This run uses the IHP SG13G2 PDK with a modified .lib file. The gates' delay, capacitance and power values were changed, so the results differ from those of the original IHP SG13G2. The other PDK files (.lef, .gds, wire RC) are unchanged.

File: src/rtl/opb_register_bank.sv
// -----------------------------------------------------------------------------
// opb_register_bank
//
// OPB slave that exposes C_NUM_REGS 32-bit software registers in one
// contiguous address window (register k at C_BASEADDR + 4k). It supports
// byte-enable writes, a one-cycle write strobe per register, self-clearing
// pulse bits (C_PULSE_MASK) and read-only status registers (C_RO_MASK). Those
// registers read back the matching slice of user_status_in.
//
// Optional build macro: REG_BANK_SHADOW_EN
//   When defined, writes land in a shadow set and are copied to user_data_out
//   when user_commit is high. Reads return the shadow contents.
//
// Ports:
//   OPB_Clk, OPB_Rst_n     clock, asynchronous active-low reset
//   OPB_ABus/BE/DBus/RNW   OPB request (big-endian bit numbering, bit 0 = MSB)
//   OPB_select             transfer valid
//   OPB_seqAddr            unused
//   Sl_DBus, Sl_xferAck    read data (zero outside ACK) and acknowledge
//   Sl_errAck/retry/toutSup tied low
//   user_data_out          register k at bits [32k+31:32k]
//   user_wr_stb            one-cycle pulse per written register
//   user_status_in         readback source for read-only registers
//   user_commit            (REG_BANK_SHADOW_EN only) shadow -> output copy
// -----------------------------------------------------------------------------
module opb_register_bank #(
   parameter logic [31:0]           C_BASEADDR   = 32'h010B2300,
   parameter logic [31:0]           C_HIGHADDR   = 32'h010B23FF,
   parameter int                    C_NUM_REGS   = 4,
   parameter logic [31:0]           C_RESET_VAL  = 32'h00000000,
   parameter logic [31:0]           C_PULSE_MASK = 32'h00000000,
   parameter logic [C_NUM_REGS-1:0] C_RO_MASK    = '0
) (
   input  logic                    OPB_Clk,
   input  logic                    OPB_Rst_n,
   input  logic [0:31]             OPB_ABus,
   input  logic [0:3]              OPB_BE,
   input  logic [0:31]             OPB_DBus,
   input  logic                    OPB_RNW,
   input  logic                    OPB_select,
   input  logic                    OPB_seqAddr,
   output logic [0:31]             Sl_DBus,
   output logic                    Sl_xferAck,
   output logic                    Sl_errAck,
   output logic                    Sl_retry,
   output logic                    Sl_toutSup,
   output logic [32*C_NUM_REGS-1:0] user_data_out,
   output logic [C_NUM_REGS-1:0]   user_wr_stb,
   input  logic [32*C_NUM_REGS-1:0] user_status_in
`ifdef REG_BANK_SHADOW_EN
   ,
   input  logic                    user_commit
`endif
);

   typedef enum logic {IDLE, ACK} state_t;

   state_t                  state_q, state_d;
   logic [31:0]             addr;
   logic [31:0]             off;
   logic                    hit;
   logic [C_NUM_REGS-1:0]   sel_d, sel_q;
   logic                    rnw_q;
   logic [0:3]              be_q;
   logic [0:31]             dbus_q;
   logic [31:0]             be_mask;
   logic [31:0]             wr_data;
   logic [C_NUM_REGS-1:0]   wr_en;
   logic [31:0]             bank_q   [C_NUM_REGS];
   logic [31:0]             bank_nxt [C_NUM_REGS];
   logic [31:0]             rd_data;
   logic                    unused_ok;

   assign Sl_errAck  = 1'b0;
   assign Sl_retry   = 1'b0;
   assign Sl_toutSup = 1'b0;

   // OPB bit 0 is the MSB, so a plain assignment keeps the numeric value.
   assign addr = OPB_ABus;
   assign off  = addr - C_BASEADDR;
   assign hit  = OPB_select && (addr >= C_BASEADDR) && (addr <= C_HIGHADDR);

   assign unused_ok = ^{OPB_seqAddr, off[1:0]};

   // One-hot register select; an in-window index beyond C_NUM_REGS decodes to
   // all zeros, which makes reads return 0 and writes fall on the floor.
   always_comb begin
      sel_d = '0;
      for (int k = 0; k < C_NUM_REGS; k++)
         sel_d[k] = (off[31:2] == 30'(k));
   end

   // ---- Stage: FSM state register
   always_ff @(posedge OPB_Clk or negedge OPB_Rst_n) begin
      if (!OPB_Rst_n)
         state_q <= IDLE;
      else
         state_q <= state_d;
   end

   // ---- Stage: FSM next-state
   always_comb begin
      state_d = state_q;
      case (state_q)
         IDLE:    if (hit) state_d = ACK;
         ACK:     state_d = IDLE;
         default: state_d = IDLE;
      endcase
   end

   // ---- Stage: FSM outputs (data bus is OR-ed with other slaves, so zero
   // whenever this slave is not acknowledging a read)
   always_comb begin
      Sl_xferAck = (state_q == ACK);
      Sl_DBus    = '0;
      if (state_q == ACK && rnw_q)
         Sl_DBus = rd_data;
   end

   // ---- Stage: request capture (control)
   always_ff @(posedge OPB_Clk or negedge OPB_Rst_n) begin
      if (!OPB_Rst_n) begin
         sel_q <= '0;
         rnw_q <= 1'b1;
      end else if (state_q == IDLE && hit) begin
         sel_q <= sel_d;
         rnw_q <= OPB_RNW;
      end
   end

   // ---- Stage: request capture (data)
   always_ff @(posedge OPB_Clk) begin
      if (state_q == IDLE && hit) begin
         be_q   <= OPB_BE;
         dbus_q <= OPB_DBus;
      end
   end

   // BE[0] selects the most significant byte.
   assign be_mask = {{8{be_q[0]}}, {8{be_q[1]}}, {8{be_q[2]}}, {8{be_q[3]}}};
   assign wr_data = dbus_q;

   always_comb begin
      for (int k = 0; k < C_NUM_REGS; k++)
         wr_en[k] = (state_q == ACK) && !rnw_q && sel_q[k] && !C_RO_MASK[k];
   end

   // Pulse bits clear in the cycle the strobe is high, i.e. one cycle after
   // the write; a write landing on that same edge overrides the clear.
   always_comb begin
      for (int k = 0; k < C_NUM_REGS; k++) begin
         bank_nxt[k] = user_wr_stb[k] ? (bank_q[k] & ~C_PULSE_MASK) : bank_q[k];
         if (wr_en[k])
            bank_nxt[k] = (bank_nxt[k] & ~be_mask) | (wr_data & be_mask);
      end
   end

   // ---- Stage: register bank (shadow set when REG_BANK_SHADOW_EN)
   always_ff @(posedge OPB_Clk or negedge OPB_Rst_n) begin
      if (!OPB_Rst_n) begin
         for (int k = 0; k < C_NUM_REGS; k++)
            bank_q[k] <= C_RESET_VAL;
         user_wr_stb <= '0;
      end else begin
         for (int k = 0; k < C_NUM_REGS; k++)
            bank_q[k] <= bank_nxt[k];
         user_wr_stb <= wr_en;
      end
   end

   always_comb begin
      rd_data = '0;
      for (int k = 0; k < C_NUM_REGS; k++)
         if (sel_q[k])
            rd_data = rd_data | (C_RO_MASK[k] ? user_status_in[32*k +: 32] : bank_q[k]);
   end

`ifdef REG_BANK_SHADOW_EN
   logic [31:0] out_q [C_NUM_REGS];
   logic        commit_d_q;

   // ---- Stage: committed output set. Commit takes bank_nxt so a write on
   // the same edge is the value that gets committed.
   always_ff @(posedge OPB_Clk or negedge OPB_Rst_n) begin
      if (!OPB_Rst_n) begin
         for (int k = 0; k < C_NUM_REGS; k++)
            out_q[k] <= C_RESET_VAL;
         commit_d_q <= 1'b0;
      end else begin
         for (int k = 0; k < C_NUM_REGS; k++) begin
            if (user_commit)
               out_q[k] <= bank_nxt[k];
            else if (commit_d_q)
               out_q[k] <= out_q[k] & ~C_PULSE_MASK;
         end
         commit_d_q <= user_commit;
      end
   end

   always_comb begin
      user_data_out = '0;
      for (int k = 0; k < C_NUM_REGS; k++)
         user_data_out[32*k +: 32] = out_q[k];
   end
`else
   always_comb begin
      user_data_out = '0;
      for (int k = 0; k < C_NUM_REGS; k++)
         user_data_out[32*k +: 32] = bank_q[k];
   end
`endif

endmodule

File: config.mk
export PLATFORM = ihp-sg13g2
export DESIGN_NAME = opb_register_bank
export DESIGN_NICKNAME = d
export VERILOG_FILES = /design/src/rtl/opb_register_bank.sv
export SDC_FILE = /design/constraint.sdc
export NUM_CORES = 1
export LEC_CHECK = 0
export BUFFER_PORTS_ARGS = -buffer_cell sg13g2_buf_4
export CAP_MARGIN = 10
export CELL_PAD_IN_SITES_DETAIL_PLACEMENT = 1
export CELL_PAD_IN_SITES_GLOBAL_PLACEMENT = 1
export CORE_ASPECT_RATIO = 1.25
export CORE_MARGIN = 25
export CORE_UTILIZATION = 42
export DETAILED_ROUTE_END_ITERATION = 8
export GPL_TIMING_DRIVEN = 0
export LIB_FILES = /design/modified/sg13g2_stdcell_typ_1p20V_25C.lib
export PLACE_DENSITY_LB_ADDON = 0.1
export SLEW_MARGIN = 20
export SYNTH_ARGS = -nofsm -noshare
export SYNTH_HDL_FRONTEND = slang
export SYNTH_SLANG_ARGS = --single-unit
File: constraint.sdc
create_clock -name OPB_Clk -period 2.5 [get_ports OPB_Clk]
set_input_delay 0.25 -clock OPB_Clk [delete_from_list [all_inputs] [get_ports OPB_Clk]]
set_output_delay 0.25 -clock OPB_Clk [all_outputs]
set_load 0.02 [all_outputs]
File: ihp-sg13g2_excerpts/config.mk
# Some lines of ihp-sg13g2/config.mk
# A value set with ?= is a default, which the design's own settings replace.
export DONT_USE_CELLS += \
sg13g2_lgcp_1 \
sg13g2_sighold \
sg13g2_slgcp_1 \
sg13g2_dfrbp_2
export CORE_MARGIN ?= 17.5
export PLACE_DENSITY ?= 0.65
export MIN_ROUTING_LAYER    ?= Metal2
export MAX_ROUTING_LAYER    ?= Metal5
File: ihp-sg13g2_excerpts/tech.lef
# Some lines of ihp-sg13g2/lef/sg13g2_tech.lef
LAYER Metal2
  TYPE ROUTING ;
  DIRECTION VERTICAL ;
  PITCH 0.48 ;
  WIDTH 0.20 ;
END Metal2
LAYER Metal3
  TYPE ROUTING ;
  DIRECTION HORIZONTAL ;
  PITCH 0.42 ;
  WIDTH 0.20 ;
END Metal3
LAYER Metal4
  TYPE ROUTING ;
  DIRECTION VERTICAL ;
  PITCH 0.48 ;
  WIDTH 0.20 ;
END Metal4
LAYER Metal5
  TYPE ROUTING ;
  DIRECTION HORIZONTAL ;
  PITCH 0.42 ;
  WIDTH 0.20 ;
END Metal5
# Some lines of ihp-sg13g2/lef/sg13g2_stdcell.lef
SITE CoreSite
  CLASS CORE ;
  SIZE 0.48 BY 3.78 ;
END CoreSite
File: ihp-sg13g2_excerpts/setRC.tcl
# Some lines of ihp-sg13g2/setRC.tcl
# kohm/um and pF/um, for estimates until the routed wires are extracted.
set_layer_rc -layer Metal2 -resistance 2.53519E-03 -capacitance 1.69121E-04
set_layer_rc -layer Metal3 -resistance 1.54329E-03 -capacitance 1.82832E-04
set_layer_rc -layer Metal4 -resistance 6.31424E-04 -capacitance 1.66454E-04
set_layer_rc -layer Metal5 -resistance 6.84051E-04 -capacitance 8.57431E-05
set_wire_rc -signal -resistance 2.07259E-03 -capacitance 1.73072E-04
set_wire_rc -clock -resistance 2.48603E-03 -capacitance 1.44812E-04
File: ihp-sg13g2_excerpts/modified/cells.lib
/* modified .lib (not the original values) */
/* An excerpt, not the whole library; the values are the modified ones that the flow read. Cells:
   for some kinds of gate, the type with the most total area after synthesis (run 1). It also covers
   part of the worst setup path after synthesis (run 1). Some of that path's arcs have their delay
   table, with only the index points near the path's slews and loads. Where several tables fit an
   arc's edges, the slowest sets its delay; tables that set no delay on this path are left out. The
   other tables are samples, cut to their first index points. Other cells, attributes and tables are
   omitted. */
/* /design/modified/sg13g2_stdcell_typ_1p20V_25C.lib (modified) */
library (sg13g2_stdcell_typ_1p20V_25C) {
  delay_model : table_lookup;
  capacitive_load_unit (1,pf);
  leakage_power_unit : "1pW";
  time_unit : "1ns";
  voltage_unit : "1V";
  nom_voltage : 1.2;
  power_lut_template (POWER_7x7ds1) {
    variable_1 : input_transition_time;
    variable_2 : total_output_net_capacitance;
  }
  lu_table_template (TIMING_DELAY_7x7ds1) {
    variable_1 : input_net_transition;
    variable_2 : total_output_net_capacitance;
  }
  power_lut_template (passive_POWER_7x1ds1) {
    variable_1 : input_transition_time;
  }
  cell (sg13g2_a21oi_2) {
    area : 14.5152;
    pin (Y) {
      direction : "output";
      function : "!((A1*A2)+B1)";
      timing () {
        related_pin : "B1";
        timing_sense : negative_unate;
        timing_type : combinational;
        when : "(A1 * !A2)";
        cell_rise (TIMING_DELAY_7x7ds1) {
          index_1 ("0.0186, 0.0966, 0.174");
          index_2 ("0.001, 0.0468, 0.078");
          values ( \
            "0.0574849, 0.253393, 0.382857", \
            "0.0944576, 0.303781, 0.433577", \
            "0.116072, 0.352259, 0.483565" \
          );
        }
      }
    }
    pin (A1) {
      direction : "input";
      capacitance : 0.00633621;
    }
    pin (A2) {
      direction : "input";
      capacitance : 0.00662751;
    }
    pin (B1) {
      direction : "input";
      capacitance : 0.00614772;
    }
  }
  cell (sg13g2_a22oi_1) {
    area : 10.8486;
    cell_leakage_power : 163.861;
    pin (Y) {
      direction : "output";
      function : "!((A1*A2)+(B1*B2))";
      internal_power () {
        related_pin : "B2";
        rise_power (POWER_7x7ds1) {
          index_1 ("0.0186, 0.0966");
          index_2 ("0.001, 0.0234");
          values ( \
            "0.00233809, 0.00255887", \
            "0.00209882, 0.00235456" \
          );
        }
      }
    }
    pin (A1) {
      direction : "input";
      capacitance : 0.00338293;
    }
    pin (A2) {
      direction : "input";
      capacitance : 0.0033743;
    }
    pin (B1) {
      direction : "input";
      capacitance : 0.00331128;
    }
    pin (B2) {
      direction : "input";
      capacitance : 0.00328678;
    }
  }
  cell (sg13g2_and2_1) {
    area : 9.072;
    cell_leakage_power : 122.473;
    pin (X) {
      direction : "output";
      function : "(A*B)";
    }
    pin (A) {
      direction : "input";
      capacitance : 0.00264426;
    }
    pin (B) {
      direction : "input";
      capacitance : 0.00263756;
    }
  }
  cell (sg13g2_and4_1) {
    area : 14.5152;
    pin (X) {
      direction : "output";
      function : "(A*B*C*D)";
      timing () {
        related_pin : "D";
        timing_sense : positive_unate;
        timing_type : combinational;
        cell_rise (TIMING_DELAY_7x7ds1) {
          index_1 ("0.0966, 0.174");
          index_2 ("0.001, 0.0234");
          values ( \
            "0.241371, 0.361221", \
            "0.270932, 0.392288" \
          );
        }
      }
    }
    pin (A) {
      direction : "input";
      capacitance : 0.00246456;
    }
    pin (B) {
      direction : "input";
      capacitance : 0.00259562;
    }
    pin (C) {
      direction : "input";
      capacitance : 0.00259084;
    }
    pin (D) {
      direction : "input";
      capacitance : 0.00259912;
    }
  }
  cell (sg13g2_buf_1) {
    area : 7.2576;
    cell_leakage_power : 92.6663;
    pin (X) {
      direction : "output";
      function : "A";
    }
    pin (A) {
      direction : "input";
      capacitance : 0.00219549;
    }
  }
  cell (sg13g2_buf_16) {
    area : 45.36;
    pin (X) {
      direction : "output";
      function : "A";
      timing () {
        related_pin : "A";
        timing_sense : positive_unate;
        timing_type : combinational;
        cell_rise (TIMING_DELAY_7x7ds1) {
          index_1 ("0.0186, 0.0966, 0.174");
          index_2 ("0.001, 0.3744");
          values ( \
            "0.0677232, 0.15723", \
            "0.113268, 0.204219", \
            "0.142811, 0.236202" \
          );
        }
      }
    }
    pin (A) {
      direction : "input";
      capacitance : 0.0165384;
    }
  }
  cell (sg13g2_buf_8) {
    area : 23.5872;
    pin (X) {
      direction : "output";
      function : "A";
      timing () {
        related_pin : "A";
        timing_sense : positive_unate;
        timing_type : combinational;
        cell_rise (TIMING_DELAY_7x7ds1) {
          index_1 ("0.0966, 0.174");
          index_2 ("0.001, 0.1872, 0.312");
          values ( \
            "0.113351, 0.202911, 0.25581", \
            "0.143114, 0.23505, 0.287835" \
          );
        }
      }
    }
    pin (A) {
      direction : "input";
      capacitance : 0.00830881;
    }
  }
  cell (sg13g2_dfrbpq_1) {
    area : 48.9888;
    cell_leakage_power : 821.931;
    pin (Q) {
      direction : "output";
      function : "IQ";
      timing () {
        related_pin : "CLK";
        timing_sense : non_unate;
        timing_type : rising_edge;
        cell_rise (TIMING_DELAY_7x7ds1) {
          index_1 ("0.0186, 0.0966");
          index_2 ("0.001, 0.0234, 0.039");
          values ( \
            "0.128176, 0.181676, 0.217195", \
            "0.158984, 0.212956, 0.24857" \
          );
        }
      }
    }
    pin (CLK) {
      direction : "input";
      capacitance : 0.00307434;
      internal_power () {
        rise_power (passive_POWER_7x1ds1) {
          index_1 ("0.0186, 0.0966, 0.174");
          values ( \
            "0.0082851, 0.00799537, 0.00801517" \
          );
        }
      }
    }
    pin (D) {
      direction : "input";
      capacitance : 0.00157578;
    }
    pin (RESET_B) {
      direction : "input";
      capacitance : 0.00564619;
    }
    ff (IQ,IQN) {
      clear : "RESET_B'";
      clocked_on : "CLK";
      next_state : "D";
    }
  }
  cell (sg13g2_inv_1) {
    area : 5.4432;
    cell_leakage_power : 70.5636;
    pin (Y) {
      direction : "output";
      function : "!(A)";
      timing () {
        related_pin : "A";
        timing_sense : negative_unate;
        timing_type : combinational;
        cell_rise (TIMING_DELAY_7x7ds1) {
          index_1 ("0.0186, 0.0966");
          index_2 ("0.001, 0.0234");
          values ( \
            "0.0238551, 0.0984804", \
            "0.0462067, 0.14776" \
          );
        }
      }
    }
    pin (A) {
      direction : "input";
      capacitance : 0.00326889;
    }
  }
  cell (sg13g2_mux2_1) {
    area : 18.144;
    cell_leakage_power : 307.924;
    pin (X) {
      direction : "output";
      function : "(!S*A0)+(S*A1)";
      timing () {
        related_pin : "S";
        timing_sense : negative_unate;
        timing_type : combinational;
        when : "(A0 * !A1)";
        cell_fall (TIMING_DELAY_7x7ds1) {
          index_1 ("0.0186, 0.0966, 0.174");
          index_2 ("0.001, 0.0234");
          values ( \
            "0.15524, 0.229246", \
            "0.192631, 0.266557", \
            "0.216458, 0.290251" \
          );
        }
      }
      internal_power () {
        related_pin : "S";
        rise_power (POWER_7x7ds1) {
          index_1 ("0.0186, 0.0966");
          index_2 ("0.001, 0.0234");
          values ( \
            "0.0108014, 0.0112543", \
            "0.0106927, 0.0111226" \
          );
        }
      }
    }
    pin (A0) {
      direction : "input";
      capacitance : 0.00297519;
    }
    pin (A1) {
      direction : "input";
      capacitance : 0.00308653;
    }
    pin (S) {
      direction : "input";
      capacitance : 0.00540383;
    }
  }
  cell (sg13g2_nand2_1) {
    area : 7.2576;
    cell_leakage_power : 95.0574;
    pin (Y) {
      direction : "output";
      function : "!(A*B)";
    }
    pin (A) {
      direction : "input";
      capacitance : 0.00291479;
    }
    pin (B) {
      direction : "input";
      capacitance : 0.0030079;
    }
  }
  cell (sg13g2_nand3_1) {
    area : 9.072;
    pin (Y) {
      direction : "output";
      function : "!(A*B*C)";
      timing () {
        related_pin : "A";
        timing_sense : negative_unate;
        timing_type : combinational;
        cell_fall (TIMING_DELAY_7x7ds1) {
          index_1 ("0.0186, 0.0966");
          index_2 ("0.001, 0.0234");
          values ( \
            "0.0421724, 0.173033", \
            "0.0666438, 0.208398" \
          );
        }
      }
    }
    pin (A) {
      direction : "input";
      capacitance : 0.00290857;
    }
    pin (B) {
      direction : "input";
      capacitance : 0.00303958;
    }
    pin (C) {
      direction : "input";
      capacitance : 0.00300896;
    }
  }
  cell (sg13g2_nor3_1) {
    area : 9.072;
    cell_leakage_power : 150.233;
    pin (Y) {
      direction : "output";
      function : "!(A+B+C)";
    }
    pin (A) {
      direction : "input";
      capacitance : 0.002469;
    }
    pin (B) {
      direction : "input";
      capacitance : 0.00247825;
    }
    pin (C) {
      direction : "input";
      capacitance : 0.00237698;
    }
  }
  cell (sg13g2_nor4_2) {
    area : 21.7728;
    pin (Y) {
      direction : "output";
      function : "!(A+B+C+D)";
      timing () {
        related_pin : "A";
        timing_sense : negative_unate;
        timing_type : combinational;
        cell_rise (TIMING_DELAY_7x7ds1) {
          index_1 ("0.0186, 0.0966");
          index_2 ("0.001, 0.0468");
          values ( \
            "0.159022, 0.552143", \
            "0.195424, 0.589332" \
          );
        }
      }
    }
    pin (A) {
      direction : "input";
      capacitance : 0.00472228;
    }
    pin (B) {
      direction : "input";
      capacitance : 0.00468807;
    }
    pin (C) {
      direction : "input";
      capacitance : 0.00465109;
    }
    pin (D) {
      direction : "input";
      capacitance : 0.00453786;
    }
  }
  cell (sg13g2_or3_1) {
    area : 12.7008;
    cell_leakage_power : 151.185;
    pin (X) {
      direction : "output";
      function : "(A+B+C)";
      timing () {
        related_pin : "A";
        timing_sense : positive_unate;
        timing_type : combinational;
        cell_rise (TIMING_DELAY_7x7ds1) {
          index_1 ("0.0186, 0.0966");
          index_2 ("0.001, 0.0234");
          values ( \
            "0.0787588, 0.16128", \
            "0.128639, 0.211642" \
          );
        }
      }
    }
    pin (A) {
      direction : "input";
      capacitance : 0.00282771;
    }
    pin (B) {
      direction : "input";
      capacitance : 0.00275512;
    }
    pin (C) {
      direction : "input";
      capacitance : 0.00261936;
    }
  }
  cell (sg13g2_tiehi) {
    area : 7.2576;
    cell_leakage_power : 73.1633;
    pin (L_HI) {
      direction : "output";
      function : "1";
    }
  }
}
Results with the modified .lib:
After elaboration in Yosys (flattened, before gate mapping)
Index checks and enable logic that the tools add are counted.

storage, ports and cells
  logic and storage cells = 48
  output and inout bits = 168
  bits in registers = 174
  input port bits = 201

cells by class
  muxes and demuxes = 7
  reductions and logical operators = 11
  add/subtract/negate cells = 1
  order comparisons = 2
  bitwise operators = 14
  equal/unequal tests = 3

operators by type and width
  kind                                                                                number
  32-bit bitwise OR                                                                   7
  32-bit AND                                                                          5
  32-bit two-way mux                                                                  5
  30-bit by 2-bit == test with 1-bit output, second input constant                    2
  32-bit by 25-bit >= comparator with 1-bit output, second input constant             1
  32-bit by 25-bit less-or-equal comparator with 1-bit output, second input constant  1
  32-bit NOT                                                                          1
  32-bit by 25-bit subtractor with 32-bit output, second input constant               1
  30-bit by 1-bit == test with 1-bit output, second input constant                    1
  30-bit zero test                                                                    1
  1-bit logical AND                                                                   9
  1-bit case mux with 2 select lines                                                  1
  1-bit zero test                                                                     1
  1-bit two-way mux                                                                   1
  1-bit NOT                                                                           1

Longest topological paths before layout
Gate-level depths: netlist (run 1).

  depth after elaboration = 8
  mapped depth = 7
  depth with buffers taken out = 5

Worst setup path before layout (run 1)
No wires, ideal clock.

  kind = in2reg
  start = input port OPB_ABus[13] (netlist name)
  end = register sel_q[3]
  setup time = 0.102 ns
  arrival time = 1.331 ns
  path buffers = 2
  required time = 2.398 ns
  path slack = 1.067 ns
  stages = 7
  cells stage by stage = nor4_2 and4_1 nand3_1 a21oi_2 buf_8 buf_16 mux2_1

between the ends
  longest elaborated chain between the ends = 4
  elaborated cells between the ends (all ways) = 7
  those cells by class = add/sub (1); order compare (2); eq/ne (1); reduce/logical (3)

ends and longest elaborated chain
  element                                                                                                 RTL line  text
  start, declared                                                                                         36        input logic [0:31] OPB_ABus,
  parallel branches: the longest is 4 deep, another holds 32-bit by 25-bit subtractor with 32-bit output  n/a
  end signal, assigned                                                                                    126       sel_q <= sel_d;
  end, declared                                                                                           62        logic [C_NUM_REGS-1:0] sel_d, sel_q;

Several ways; the timed one is not identified.
A chain may end at the register's enable or synchronous reset.

Worst setup path in the final report (run 1)
  start = register sel_q[2]
  end = output port Sl_DBus[18] (netlist name)

between the ends
  longest elaborated chain between the ends = 4

ends and longest elaborated chain
  element               RTL line  text
  32-bit two-way mux *  174       if (sel_q[k])
  32-bit bitwise OR     175       rd_data = rd_data | (C_RO_MASK[k] ? user_status_in[32*k +: 32] : bank_q[k]);
  32-bit two-way mux *  174
  32-bit two-way mux *  116       if (state_q == ACK && rnw_q)
  end, declared         42        output logic [0:31] Sl_DBus,

Mark *: on every way between the ends. The rest lies on a longest branch, timed or not.

Use of the excerpt's cells after synthesis (run 1)
cells by type
  library cell                   number  area (µm²)
  dfrbpq_1                       174     8524.1
  mux2_1                         169     3066.3
  a22oi_1                        64      694.3
  buf_1                          27      196.0
  buf_16                         4       181.4
  nand2_1                        17      123.4
  and2_1                         5       45.4
  nor3_1                         5       45.4
  and4_1                         3       43.5
  nor4_2                         2       43.5
  buf_8                          1       23.6
  inv_1                          4       21.8
  a21oi_2                        1       14.5
  or3_1                          1       12.7
  nand3_1                        1       9.1
  tiehi                          1       7.3
  types not in the excerpt (10)  60      553.4
  total                          539     13605.6

Slew, load and delay along the worst setup path after synthesis (run 1)
No wires, ideal clock.

launch
  kind = in2reg
  input arrival = 0.2500 ns

arc by arc
  library cell  pins     edge in and out  slew at the input (ns)  fanout  load capacitance (pF)  arc delay (ns)  arrival at the output (ns)
  nor4_2        A -> Y   fall -> rise     0.0000                  1       0.0026                 0.1645          0.4145
  and4_1        D -> X   rise -> rise     0.1213                  2       0.0059                 0.2770          0.6916
  nand3_1       A -> Y   rise -> fall     0.0724                  1       0.0060                 0.0899          0.7814
  a21oi_2       B1 -> Y  fall -> rise     0.0866                  1       0.0084                 0.1235          0.9049
  buf_8         A -> X   rise -> rise     0.1016                  6       0.0782                 0.1524          1.0574
  buf_16        A -> X   rise -> rise     0.0658                  10      0.0545                 0.1083          1.1656
  mux2_1        S -> X   rise -> fall     0.0357                  1       0.0016                 0.1654          1.3310

at the end point
  arrival time = 1.3310 ns
  required time = 2.3980 ns
  path slack = 1.0670 ns

Results with the modified .lib:
==> results of run 1 <==
worst paths after layout:
| check | from | to | cells after the start |
|---|---|---|---|
| max | sel_q[2] | Sl_DBus[18] | 6 |
| min | OPB_RNW | rnw_q | 3 |
| max reg2reg | Sl_xferAck | dbus_q[4] | 7 |
| min reg2reg | user_data_out[1] | user_data_out[1] | 1 |
| max in group asynchronous | OPB_Rst_n | user_data_out[39] | 5 |
| min in group asynchronous | OPB_Rst_n | user_wr_stb[1] | 3 |
repair_timing:
item / CTS / global route
setup buffers: 0 / 0
hold buffers: 33 / 3
setup endpoints to repair: 0 / 0
hold endpoints to repair: 33 / 3
sequential cells by signal, summed over array words and instances (netlist names):
register	count
user_wr_stb	4
user_data_out	128
Sl_xferAck	1
sel_q	4
rnw_q	1
dbus_q	32
be_q	4
critical path: stages (launching register included):
cell	delay, ns
sg13g2_dfrbpq_1	0.14
sg13g2_buf_1	0.22
sg13g2_buf_1	0.28
sg13g2_buf_1	0.34
sg13g2_a22oi_1	0.21
sg13g2_a21oi_1	0.20
sg13g2_buf_4	0.19
power breakdown:
group | internal [uW] | total (uW) | switching [uW]
combinational | 77.2 | 145 | 67.3
sequential | 2820 | 2820 | 0.0760
clock | 1660 | 2600 | 946
metal layers:
layer	vias up	share of wire [%]	global-route usage, %
Metal1	2905	-	-
Metal2	2812	53	24.4
Metal3	49	46	15.6
Metal4	0	1.4	0
Metal5	-	0	0
stage by stage:
step / cells / setup WS [ns] / util (%) / total power (uW) / area, sq um
4_1_cts: 951 / 0.176 / 62.6 / 5570 / 19700
3_5_place_dp: 855 / 0.401 / 55.8 / 2960 / 17600
5_1_grt: 954 / 0.0460 / 62.7 / 5710 / 19800
2_1_floorplan: 576 / 1.07 / - / 2870 / 13900
6_report: 954 / 0.207 / 62.7 / 5570 / 19800
3_3_place_gp: 810 / 0.826 / 54.8 / 2950 / 17300
kinds of logic after synthesis:
family / count (synthesis) / share of synthesized area, %
flip-flops: 174 / 62.7
multiplexers: 169 / 22.5
AO/OA/AOI/OAI: 98 / 7.44
buffers and inverters: 52 / 4.17
AND/OR/NAND/NOR: 44 / 3.09
other: 2 / 0.107
area by class of cell:
type	instances	share of cell area (%)
Buffer	48	2.76
Sequential cell	174	43.1
Clock buffer	49	7.61
Tie cell	39	1.43
Clock inverter	14	0.385
Inverter	4	0.110
Multi-Input combinational cell	311	22.8
Timing Repair Buffer	315	21.8
layout by cell type, fill, tap and decap left out, types with 2 or more instances in the layout:
cell                  count
sg13g2_buf_4            234
sg13g2_dfrbpq_1         174
sg13g2_mux2_1           169
sg13g2_buf_1             72
sg13g2_a22oi_1           64
sg13g2_tiehi             36
sg13g2_dlygate4sd3_1     36
sg13g2_buf_8             34
sg13g2_a21oi_1           32
sg13g2_buf_16            20
sg13g2_inv_1             18
sg13g2_nand2_1           17
sg13g2_buf_2             16
sg13g2_and2_1             5
sg13g2_nor3_1             5
sg13g2_nor2_1             3
sg13g2_and4_1             3
sg13g2_tielo              3
sg13g2_nand2b_1           2
sg13g2_nand4_1            2
sg13g2_nor4_2             2
==> results_dict.tcl, run 1 <==
set metrics [dict create \
    drt-pass1-iter-count 4 \
    outcome "finished with violations" \
    final_nets 1143 \
    ioPinCount 369 \
    floorplan.die_area_sq_um 53000 \
    wl_per_cell_um 40.8 \
    grt_usage_pct 9.77 \
    synth.cell_area_sq_um 13600 \
    seq_area_frac_synth_pct 62.7 \
    hold_path_class "primary input to flop" \
    cts_buffer_count 49 \
    place_hpwl_mm 30.2 \
    grt_pass1_vias 6447 \
    synthMostInstantiatedCell "sg13g2_dfrbpq_1" \
    remaining_drc_errors 0 \
    chipHeight_um 251 \
    power.ir.vdd_worst_mv 4.20 \
    ys_types 26 \
    endpoint_kind "output pin" \
    clk_root_buffer_cell "sg13g2_buf_8" \
    synth-main-ff-cell "sg13g2_dfrbpq_1" \
    fmaxAchievable_ghz 0.436 \
    synthTopCellsByArea "sg13g2_dfrbpq_1 63%, sg13g2_mux2_1 23%, sg13g2_a22oi_1 5.1%" \
    antenna_violations_before_repair 0 \
    num_antenna_cells 0 \
    clkSlewWorstSetupHoldPaths_ns 0.04 \
    maximum_fanout_count_along_the_critical_path 8 \
    synth_area_per_cell_sq_um 25.2 \
    vias 5766 \
    pins_over_their_fanout_limit 1 \
    cts_tree "done" \
    grt_first_pass_wirelength_mm 56.3 \
    setup_cp_type "flop to output pin" \
    cts_max_path_buffers 3 \
    hold_violation_total_from_the_final_report 0 \
    timing.final.crit_share_pct 91.7 \
    grt_max_degree 17 \
    seqCellArea_sq_um 8520 \
    grt_overflow 0 \
    metal3WireLength_mm 17.9 \
    power_density_nw_per_um2 282 \
    synth.largest_area_cell "sg13g2_dfrbpq_1" \
    detail-route-antenna-nets 0 \
    timing.final.crit_period_ns 2.29 \
    violations "fanout limit" \
    clock-skew-final_ns 0.00520 \
    start_util_pct 43.2 \
    syn_inst 539 \
    yosysWarningCount 1 \
    port_buffers 234 \
    layout-drive-gt1-share_pct 32.3 \
    final_max_slew_viol_count 0 \
    multi_input_comb_area_sq_um 4500 \
    max_slew.worst_pin.slew_ns 0.410 \
    clkLatencyLatePin_ns 0.46 \
    fp-row-count 52 \
    required_ns 2.25 \
    synth_top_cells_by_count "174 x sg13g2_dfrbpq_1, 169 x sg13g2_mux2_1, 64 x sg13g2_a22oi_1" \
    detailedRoute.firstIterationViolations 292 \
    metal4WireLength_um 538 \
    cts.htree.levels 5 \
    tapcell.inserted 0 \
    via_per_inst 6.04 \
    setup_repair_after_global_routing_missed_its_margin "no" \
    slew_headroom_pct 83.6 \
    whs_ns 0.0673 \
    power.static_leakage_uw 1.02 \
    die_width_um 211 \
    worstPathArrival_ns 2.04 \
    cts_resized 0 \
    start_kind "flop" \
    finalWeightedCongestion 0.584 \
    metal2_length_mm 20.4 \
    synth_seq_cells 174 \
    r2r_slack_ns 0.75 \
    finalSetupViolCount 0 \
    cts_num_sinks 174 \
    core_area_sq_um 31500 \
    area_delta_synth_final_pct 45.3 \
    setup_tns_ns 0 \
    cap_viol_max_count 0 \
    synth_largest_type_area_fraction_pct 62.7 \
    layout.filler_cells 1752 \
    wl_mm 38.9 \
]
(Power assumes the default switching activity.)
==> run 2: changes to the inputs <==
- BUFFER_PORTS_ARGS: -buffer_cell sg13g2_buf_4 -> default
- CORE_UTILIZATION: 42 -> 46
- DONT_BUFFER_PORTS: default -> 1
Results with the modified .lib:
==> run 2 against run 1 <==
The run ends with hold timing, fanout limit unresolved. Critical path depth shrank 1. Count of clock-buffer cells in the layout is the same. Clock skew grew 0.00095 ns. Global-route usage shrank 0.37 points. First-iteration DRC count shrank 34%. Register-to-register slack lost 0.04 ns. Worst hold slack lost 0.15 ns. Critical endpoint is now Sl_DBus[25].
==> results_dict.tcl, run 2 (synthesis results as in run 1) <==
set metrics [dict create \
    antenna_violations_before_repair 0 \
    final_max_slew_viol_count 0 \
    layout.filler_cells 1604 \
    pins_over_their_fanout_limit 2 \
    hold_violation_total_from_the_final_report 117 \
    power.static_leakage_uw 1.09 \
    via_per_inst 6.94 \
    power_frac_clock_pct 47.2 \
    num_antenna_cells 0 \
    worstRegToRegCells 7 \
    timing.final.crit_period_ns 2.33 \
    setup_cp_type "flop to output pin" \
    ioPinCount 369 \
    cts.htree.levels 5 \
    metal4WireLength_um 372 \
    total_power_uw 5450 \
    max_slew.worst_pin.slew_ns 0.798 \
    post-route-cell-area_sq_um 16200 \
    setup_tns_ns 0 \
    slew_headroom_pct 68.2 \
    metal2_length_mm 18.3 \
    final_common_cell "sg13g2_dfrbpq_1" \
    tapcell.inserted 0 \
    cap_viol_max_count 0 \
    grt_usage_pct 9.40 \
    outcome "finished with violations" \
    clkLatencyLatePin_ns 0.45 \
    cts_tree "done" \
    metal3WireLength_mm 16.8 \
    p_sw_uw 945 \
    required_ns 2.25 \
    power_density_nw_per_um2 336 \
    dpl-instance-area_sq_um 14000 \
    floorplan.die_area_sq_um 49400 \
    r2r_end "dbus_q[24]" \
    crit_end "Sl_DBus[25]" \
    maximum_fanout_count_along_the_critical_path 8 \
    power.ir.vdd_worst_mv 4.04 \
    clkSlewWorstSetupHoldPaths_ns 0.03 \
    combPwrFrac_pct 1.1 \
    drt-pass1-iter-count 4 \
    final_nets 887 \
    r2r_slack_ns 0.71 \
    port_buffers 0 \
    reg2reg_from "Sl_xferAck" \
    violations "hold timing, fanout limit" \
    final_cells 698 \
    core_area_sq_um 28900 \
    cell_internal_pwr_uw 4510 \
    grt_max_degree 139 \
    clk_root_buffer_cell "sg13g2_buf_8" \
    fp-row-count 50 \
    worstPathArrival_ns 2.08 \
    vias 4845 \
    place_hpwl_mm 26.2 \
    hold_path_class "primary input to async pin" \
    layout-drive-gt1-share_pct 10.6 \
    largest_register_ffs 128 \
    detail-route-antenna-nets 0 \
    post-cts-setup-buffer-count 0 \
    grt_pass1_vias 5276 \
    cts_buffer_count 49 \
    grt_overflow 0 \
    cts_resized 0 \
    endpoint_kind "output pin" \
    fmaxAchievable_ghz 0.429 \
    start_kind "flop" \
    start_util_pct 47.0 \
    grt_first_pass_wirelength_mm 49.6 \
    finalSetupViolCount 0 \
    sw_ratio_pct 17.3 \
    whs_ns -0.0875 \
    setup_repair_after_global_routing_missed_its_margin "no" \
    cts_num_sinks 174 \
    sequentialPowerShare_pct 51.7 \
    timing.final.crit_share_pct 93.2 \
    finalWeightedCongestion 0.644 \
    placedCellCount 595 \
    detailedRoute.firstIterationViolations 194 \
    wl_mm 35.5 \
    start_point_of_the_critical_path "sel_q[2]" \
    die_width_um 204 \
    area_delta_synth_final_pct 19.4 \
    wl_per_cell_um 50.8 \
    layout.core_utilization_pct 56.1 \
    cts_max_path_buffers 3 \
    chipHeight_um 242 \
    clock-skew-final_ns 0.00615 \
    remaining_drc_errors 0 \
    most-common-layout-cells "174 x sg13g2_dfrbpq_1, 169 x sg13g2_mux2_1, 64 x sg13g2_a22oi_1" \
]
-- run 2: cell types whose count changed in the layout (fill, tap and decap cells not counted), sizes merged --
cell and change:
buf -260, dlygate4sd3 +4
-- run 2: layer usage --
layer   share of wire [%]  GRT usage (%)  vias up
Metal5                  0              0        -
Metal4                1.0         0.0179        0
Metal3                 47           15.6       46
Metal2                 51           22.8     2401
Metal1                  -              -     2398
-- run 2: power by group through the flow --
stage	combinational, uW	clock, uW	sequential, uW
6_report	57.6	2570	2820
5_1_grt	61.7	2730	2820
4_1_cts	51.0	2600	2820
3_5_place_dp	14.0	0	2850
3_3_place_gp	13.5	0	2850
2_1_floorplan	13.0	0	2850
-- run 2: through the flow --
| step | hold slack, ns | setup slack (ns) |
|---|---|---|
| 2_1_floorplan | 0.282 | 1.07 |
| 3_3_place_gp | 0.295 | 0.806 |
| 3_5_place_dp | 0.296 | 0.517 |
| 4_1_cts | -0.0802 | 0.136 |
| 5_1_grt | 0.00388 | 0.00595 |
| 6_report | -0.0875 | 0.170 |
-- run 2: worst min path at each step --
| stage | startpoint | to | slack (ns) | depth (start not counted) |
|---|---|---|---|---|
| CTS | OPB_Rst_n | user_data_out[117] | -0.08 | 0 |
| floorplan | rnw_q | rnw_q | 0.28 | 1 |
| global placement | rnw_q | rnw_q | 0.29 | 1 |
| detailed placement | rnw_q | rnw_q | 0.30 | 1 |
| finish | OPB_Rst_n | user_data_out[86] | -0.09 | 0 |
| global route | OPB_Rst_n | user_data_out[86] | 0.004 | 0 |
-- run 2: layout make-up --
class	instances	area (sq um)	area share (%)
flip-flops and latches	174	8520	52.5
clock buffers	49	1500	9.26
multi-input cells	311	4500	27.7
tie cells	39	283	1.74
clock inverters	14	76.2	0.469
plain buffers	48	546	3.36
inverters	4	21.8	0.134
repair buffers	59	791	4.87
-- run 2: timing repair --
| action | in CTS | in global routing |
|---|---|---|
| endpoints found under the setup margin | 0 | 0 |
| hold endpoints to repair | 108 | 21 |
| hold buffers | 39 | 1 |
-- run 2: critical path, stage by stage (launching register included) --
cell	delay, ns
sg13g2_dfrbpq_1	0.14
sg13g2_buf_1	0.23
sg13g2_buf_1	0.27
sg13g2_buf_1	0.35
sg13g2_a22oi_1	0.24
sg13g2_a21oi_1	0.41
==> run 3: changes to the inputs <==
==> constraint.sdc (replaced) <==
create_clock -name OPB_Clk -period 3 [get_ports OPB_Clk]
set_input_delay 0.3 -clock OPB_Clk [delete_from_list [all_inputs] [get_ports OPB_Clk]]
set_output_delay 0.3 -clock OPB_Clk [all_outputs]
set_load 0.01 [all_outputs]
Results with the modified .lib:
==> run 3 against run 2 <==
The run still ends with hold timing, fanout limit unresolved. Sequential share of layout area rose by 0.053 points. Power down 17%. Critical path depth unchanged. Non-clock buffer count shrank 1. Cell count down 0.14%. Setup slack improved by 0.50 ns. Clock power decreased by 16%. Via count increased by 1.3%. Die area unchanged. Design area down 0.10%. First-iteration DRC count up 4.6%. Utilization is 0.056 points lower.
==> results_dict.tcl, run 3 (synthesis results as in run 1) <==
set metrics [dict create \
    required_ns 2.70 \
    clk_root_buffer_cell "sg13g2_buf_8" \
    cts_resized 0 \
    place_hpwl_mm 26.2 \
    path_delay_family "buffers and inverters" \
    r2r_end "dbus_q[28]" \
    largest_register_ffs 128 \
    port_buffers 0 \
    via_per_inst 7.04 \
    slew_headroom_pct 83.4 \
    grt_max_degree 132 \
    post-cts-setup-buffer-count 0 \
    r2r_slack_ns 1.24 \
    metal4WireLength_um 548 \
    most-common-layout-cells "174 x sg13g2_dfrbpq_1, 169 x sg13g2_mux2_1, 64 x sg13g2_a22oi_1" \
    final_common_cell "sg13g2_dfrbpq_1" \
    num_antenna_cells 0 \
    remaining_drc_errors 0 \
    setup_repair_after_global_routing_missed_its_margin "no" \
    clkLatencyLatePin_ns 0.45 \
    outcome "finished with violations" \
    ioPinCount 369 \
    tapcell.inserted 0 \
    final_max_slew_viol_count 0 \
    worstPathArrival_ns 2.03 \
    worst_path_cell_trace "buf_1, buf_1, buf_1, a22oi_1, a21oi_1" \
    cts.htree.levels 5 \
    critical-path-max-stage-delay_ns 0.37 \
    fp-row-count 50 \
    wl_per_cell_um 50.9 \
    cts_max_path_buffers 3 \
    grt_first_pass_wirelength_mm 49.6 \
    power.ir.vdd_worst_mv 3.36 \
    vias 4908 \
    endpoint_kind "output pin" \
    violations "hold timing, fanout limit" \
    cpMostUsedCell "sg13g2_buf_1" \
    pins_over_their_fanout_limit 1 \
    reg2reg_from "Sl_xferAck" \
    cts_tree "done" \
    die_width_um 204 \
    antenna_violations_before_repair 0 \
    cts_hold_repair.buffers 37 \
    grt_overflow 0 \
    multi_input_comb_area_sq_um 4500 \
    drt-pass1-iter-count 4 \
    worst_slack_ns 0.666 \
    hold_path_class "primary input to async pin" \
    timing.critical_path.slowest_stage_cell "sg13g2_buf_1" \
    timing.final.crit_share_pct 77.8 \
    metal2_length_mm 18.0 \
    core_area_sq_um 28900 \
    detailedRoute.firstIterationViolations 203 \
    area_delta_synth_final_pct 19.3 \
    layout.core_utilization_pct 56.1 \
    wl_mm 35.5 \
    clock-skew-final_ns 0.00589 \
    hold_violation_total_from_the_final_report 20 \
    floorplan.die_area_sq_um 49400 \
    layout.filler_cells 1605 \
    whs_ns -0.0359 \
    chipHeight_um 242 \
    highest_layer "Metal5" \
    detail-route-antenna-nets 0 \
    finalWeightedCongestion 0.644 \
    detailedPlace.worstSlack_ns 0.967 \
    power_density_nw_per_um2 280 \
    cts_buffer_count 49 \
    cts_num_sinks 174 \
    maximum_fanout_count_along_the_critical_path 8 \
    fmaxAchievable_ghz 0.428 \
    max_slew.worst_pin.slew_ns 0.416 \
    critPathBufInv 3 \
    final_nets 886 \
    finalSetupViolCount 0 \
    setup_cp_type "flop to output pin" \
    metal3WireLength_mm 16.9 \
    grt_pass1_vias 5274 \
    worstRegToRegCells 7 \
    setup_tns_ns 0 \
    start_util_pct 47.0 \
    clkSlewWorstSetupHoldPaths_ns 0.03 \
    grt_usage_pct 9.42 \
    layout-drive-gt1-share_pct 10.6 \
    start_kind "flop" \
    timing.final.crit_period_ns 2.33 \
    cap_viol_max_count 0 \
    power.static_leakage_uw 1.09 \
    seqCellArea_sq_um 8520 \
]
run 3: final cells by class:
cell class / instances / area share, %
Buffer: 48 / 3.36
Clock buffer: 49 / 9.27
Clock inverter: 14 / 0.469
Inverter: 4 / 0.134
Multi-Input combinational cell: 311 / 27.7
Sequential cell: 174 / 52.5
Tie cell: 39 / 1.74
Timing Repair Buffer: 58 / 4.77
run 3: per-stage QoR:
step                      instance area, sq um  hold slack [ns]  cells  power, uW
after CTS                                16200          0.00952    695       4560
after detailed placement                 14000            0.296    595       2390
after floorplan                          13900            0.282    576       2390
final                                    16200          -0.0359    697       4540
after global routing                     16200           0.0185    697       4670
after global placement                   13900            0.295    576       2390
run 3: power by group:
group	switching (uW)	internal, uW
Combinational	18.5	26.2
Clock	766	1380
Sequential	0.0620	2350
run 3: how the worst max path moves through the flow:
stage	start	endpoint	slack (ns)	cells after the start
after floorplan	OPB_ABus[13]	sel_q[3]	1.52	7
after global placement	sel_q[1]	Sl_DBus[12]	1.34	4
after detailed placement	OPB_ABus[13]	dbus_q[28]	0.97	8
after CTS	sel_q[2]	Sl_DBus[25]	0.67	5
after global routing	sel_q[2]	Sl_DBus[25]	0.54	5
final	sel_q[2]	Sl_DBus[25]	0.67	5
run 3: per-layer routing:
layer | vias up | GRT usage, %
Metal3 | 80 | 15.6
Metal2 | 2427 | 22.7
Metal1 | 2399 | -
Metal4 | 2 | 0.107
Metal5 | - | 0
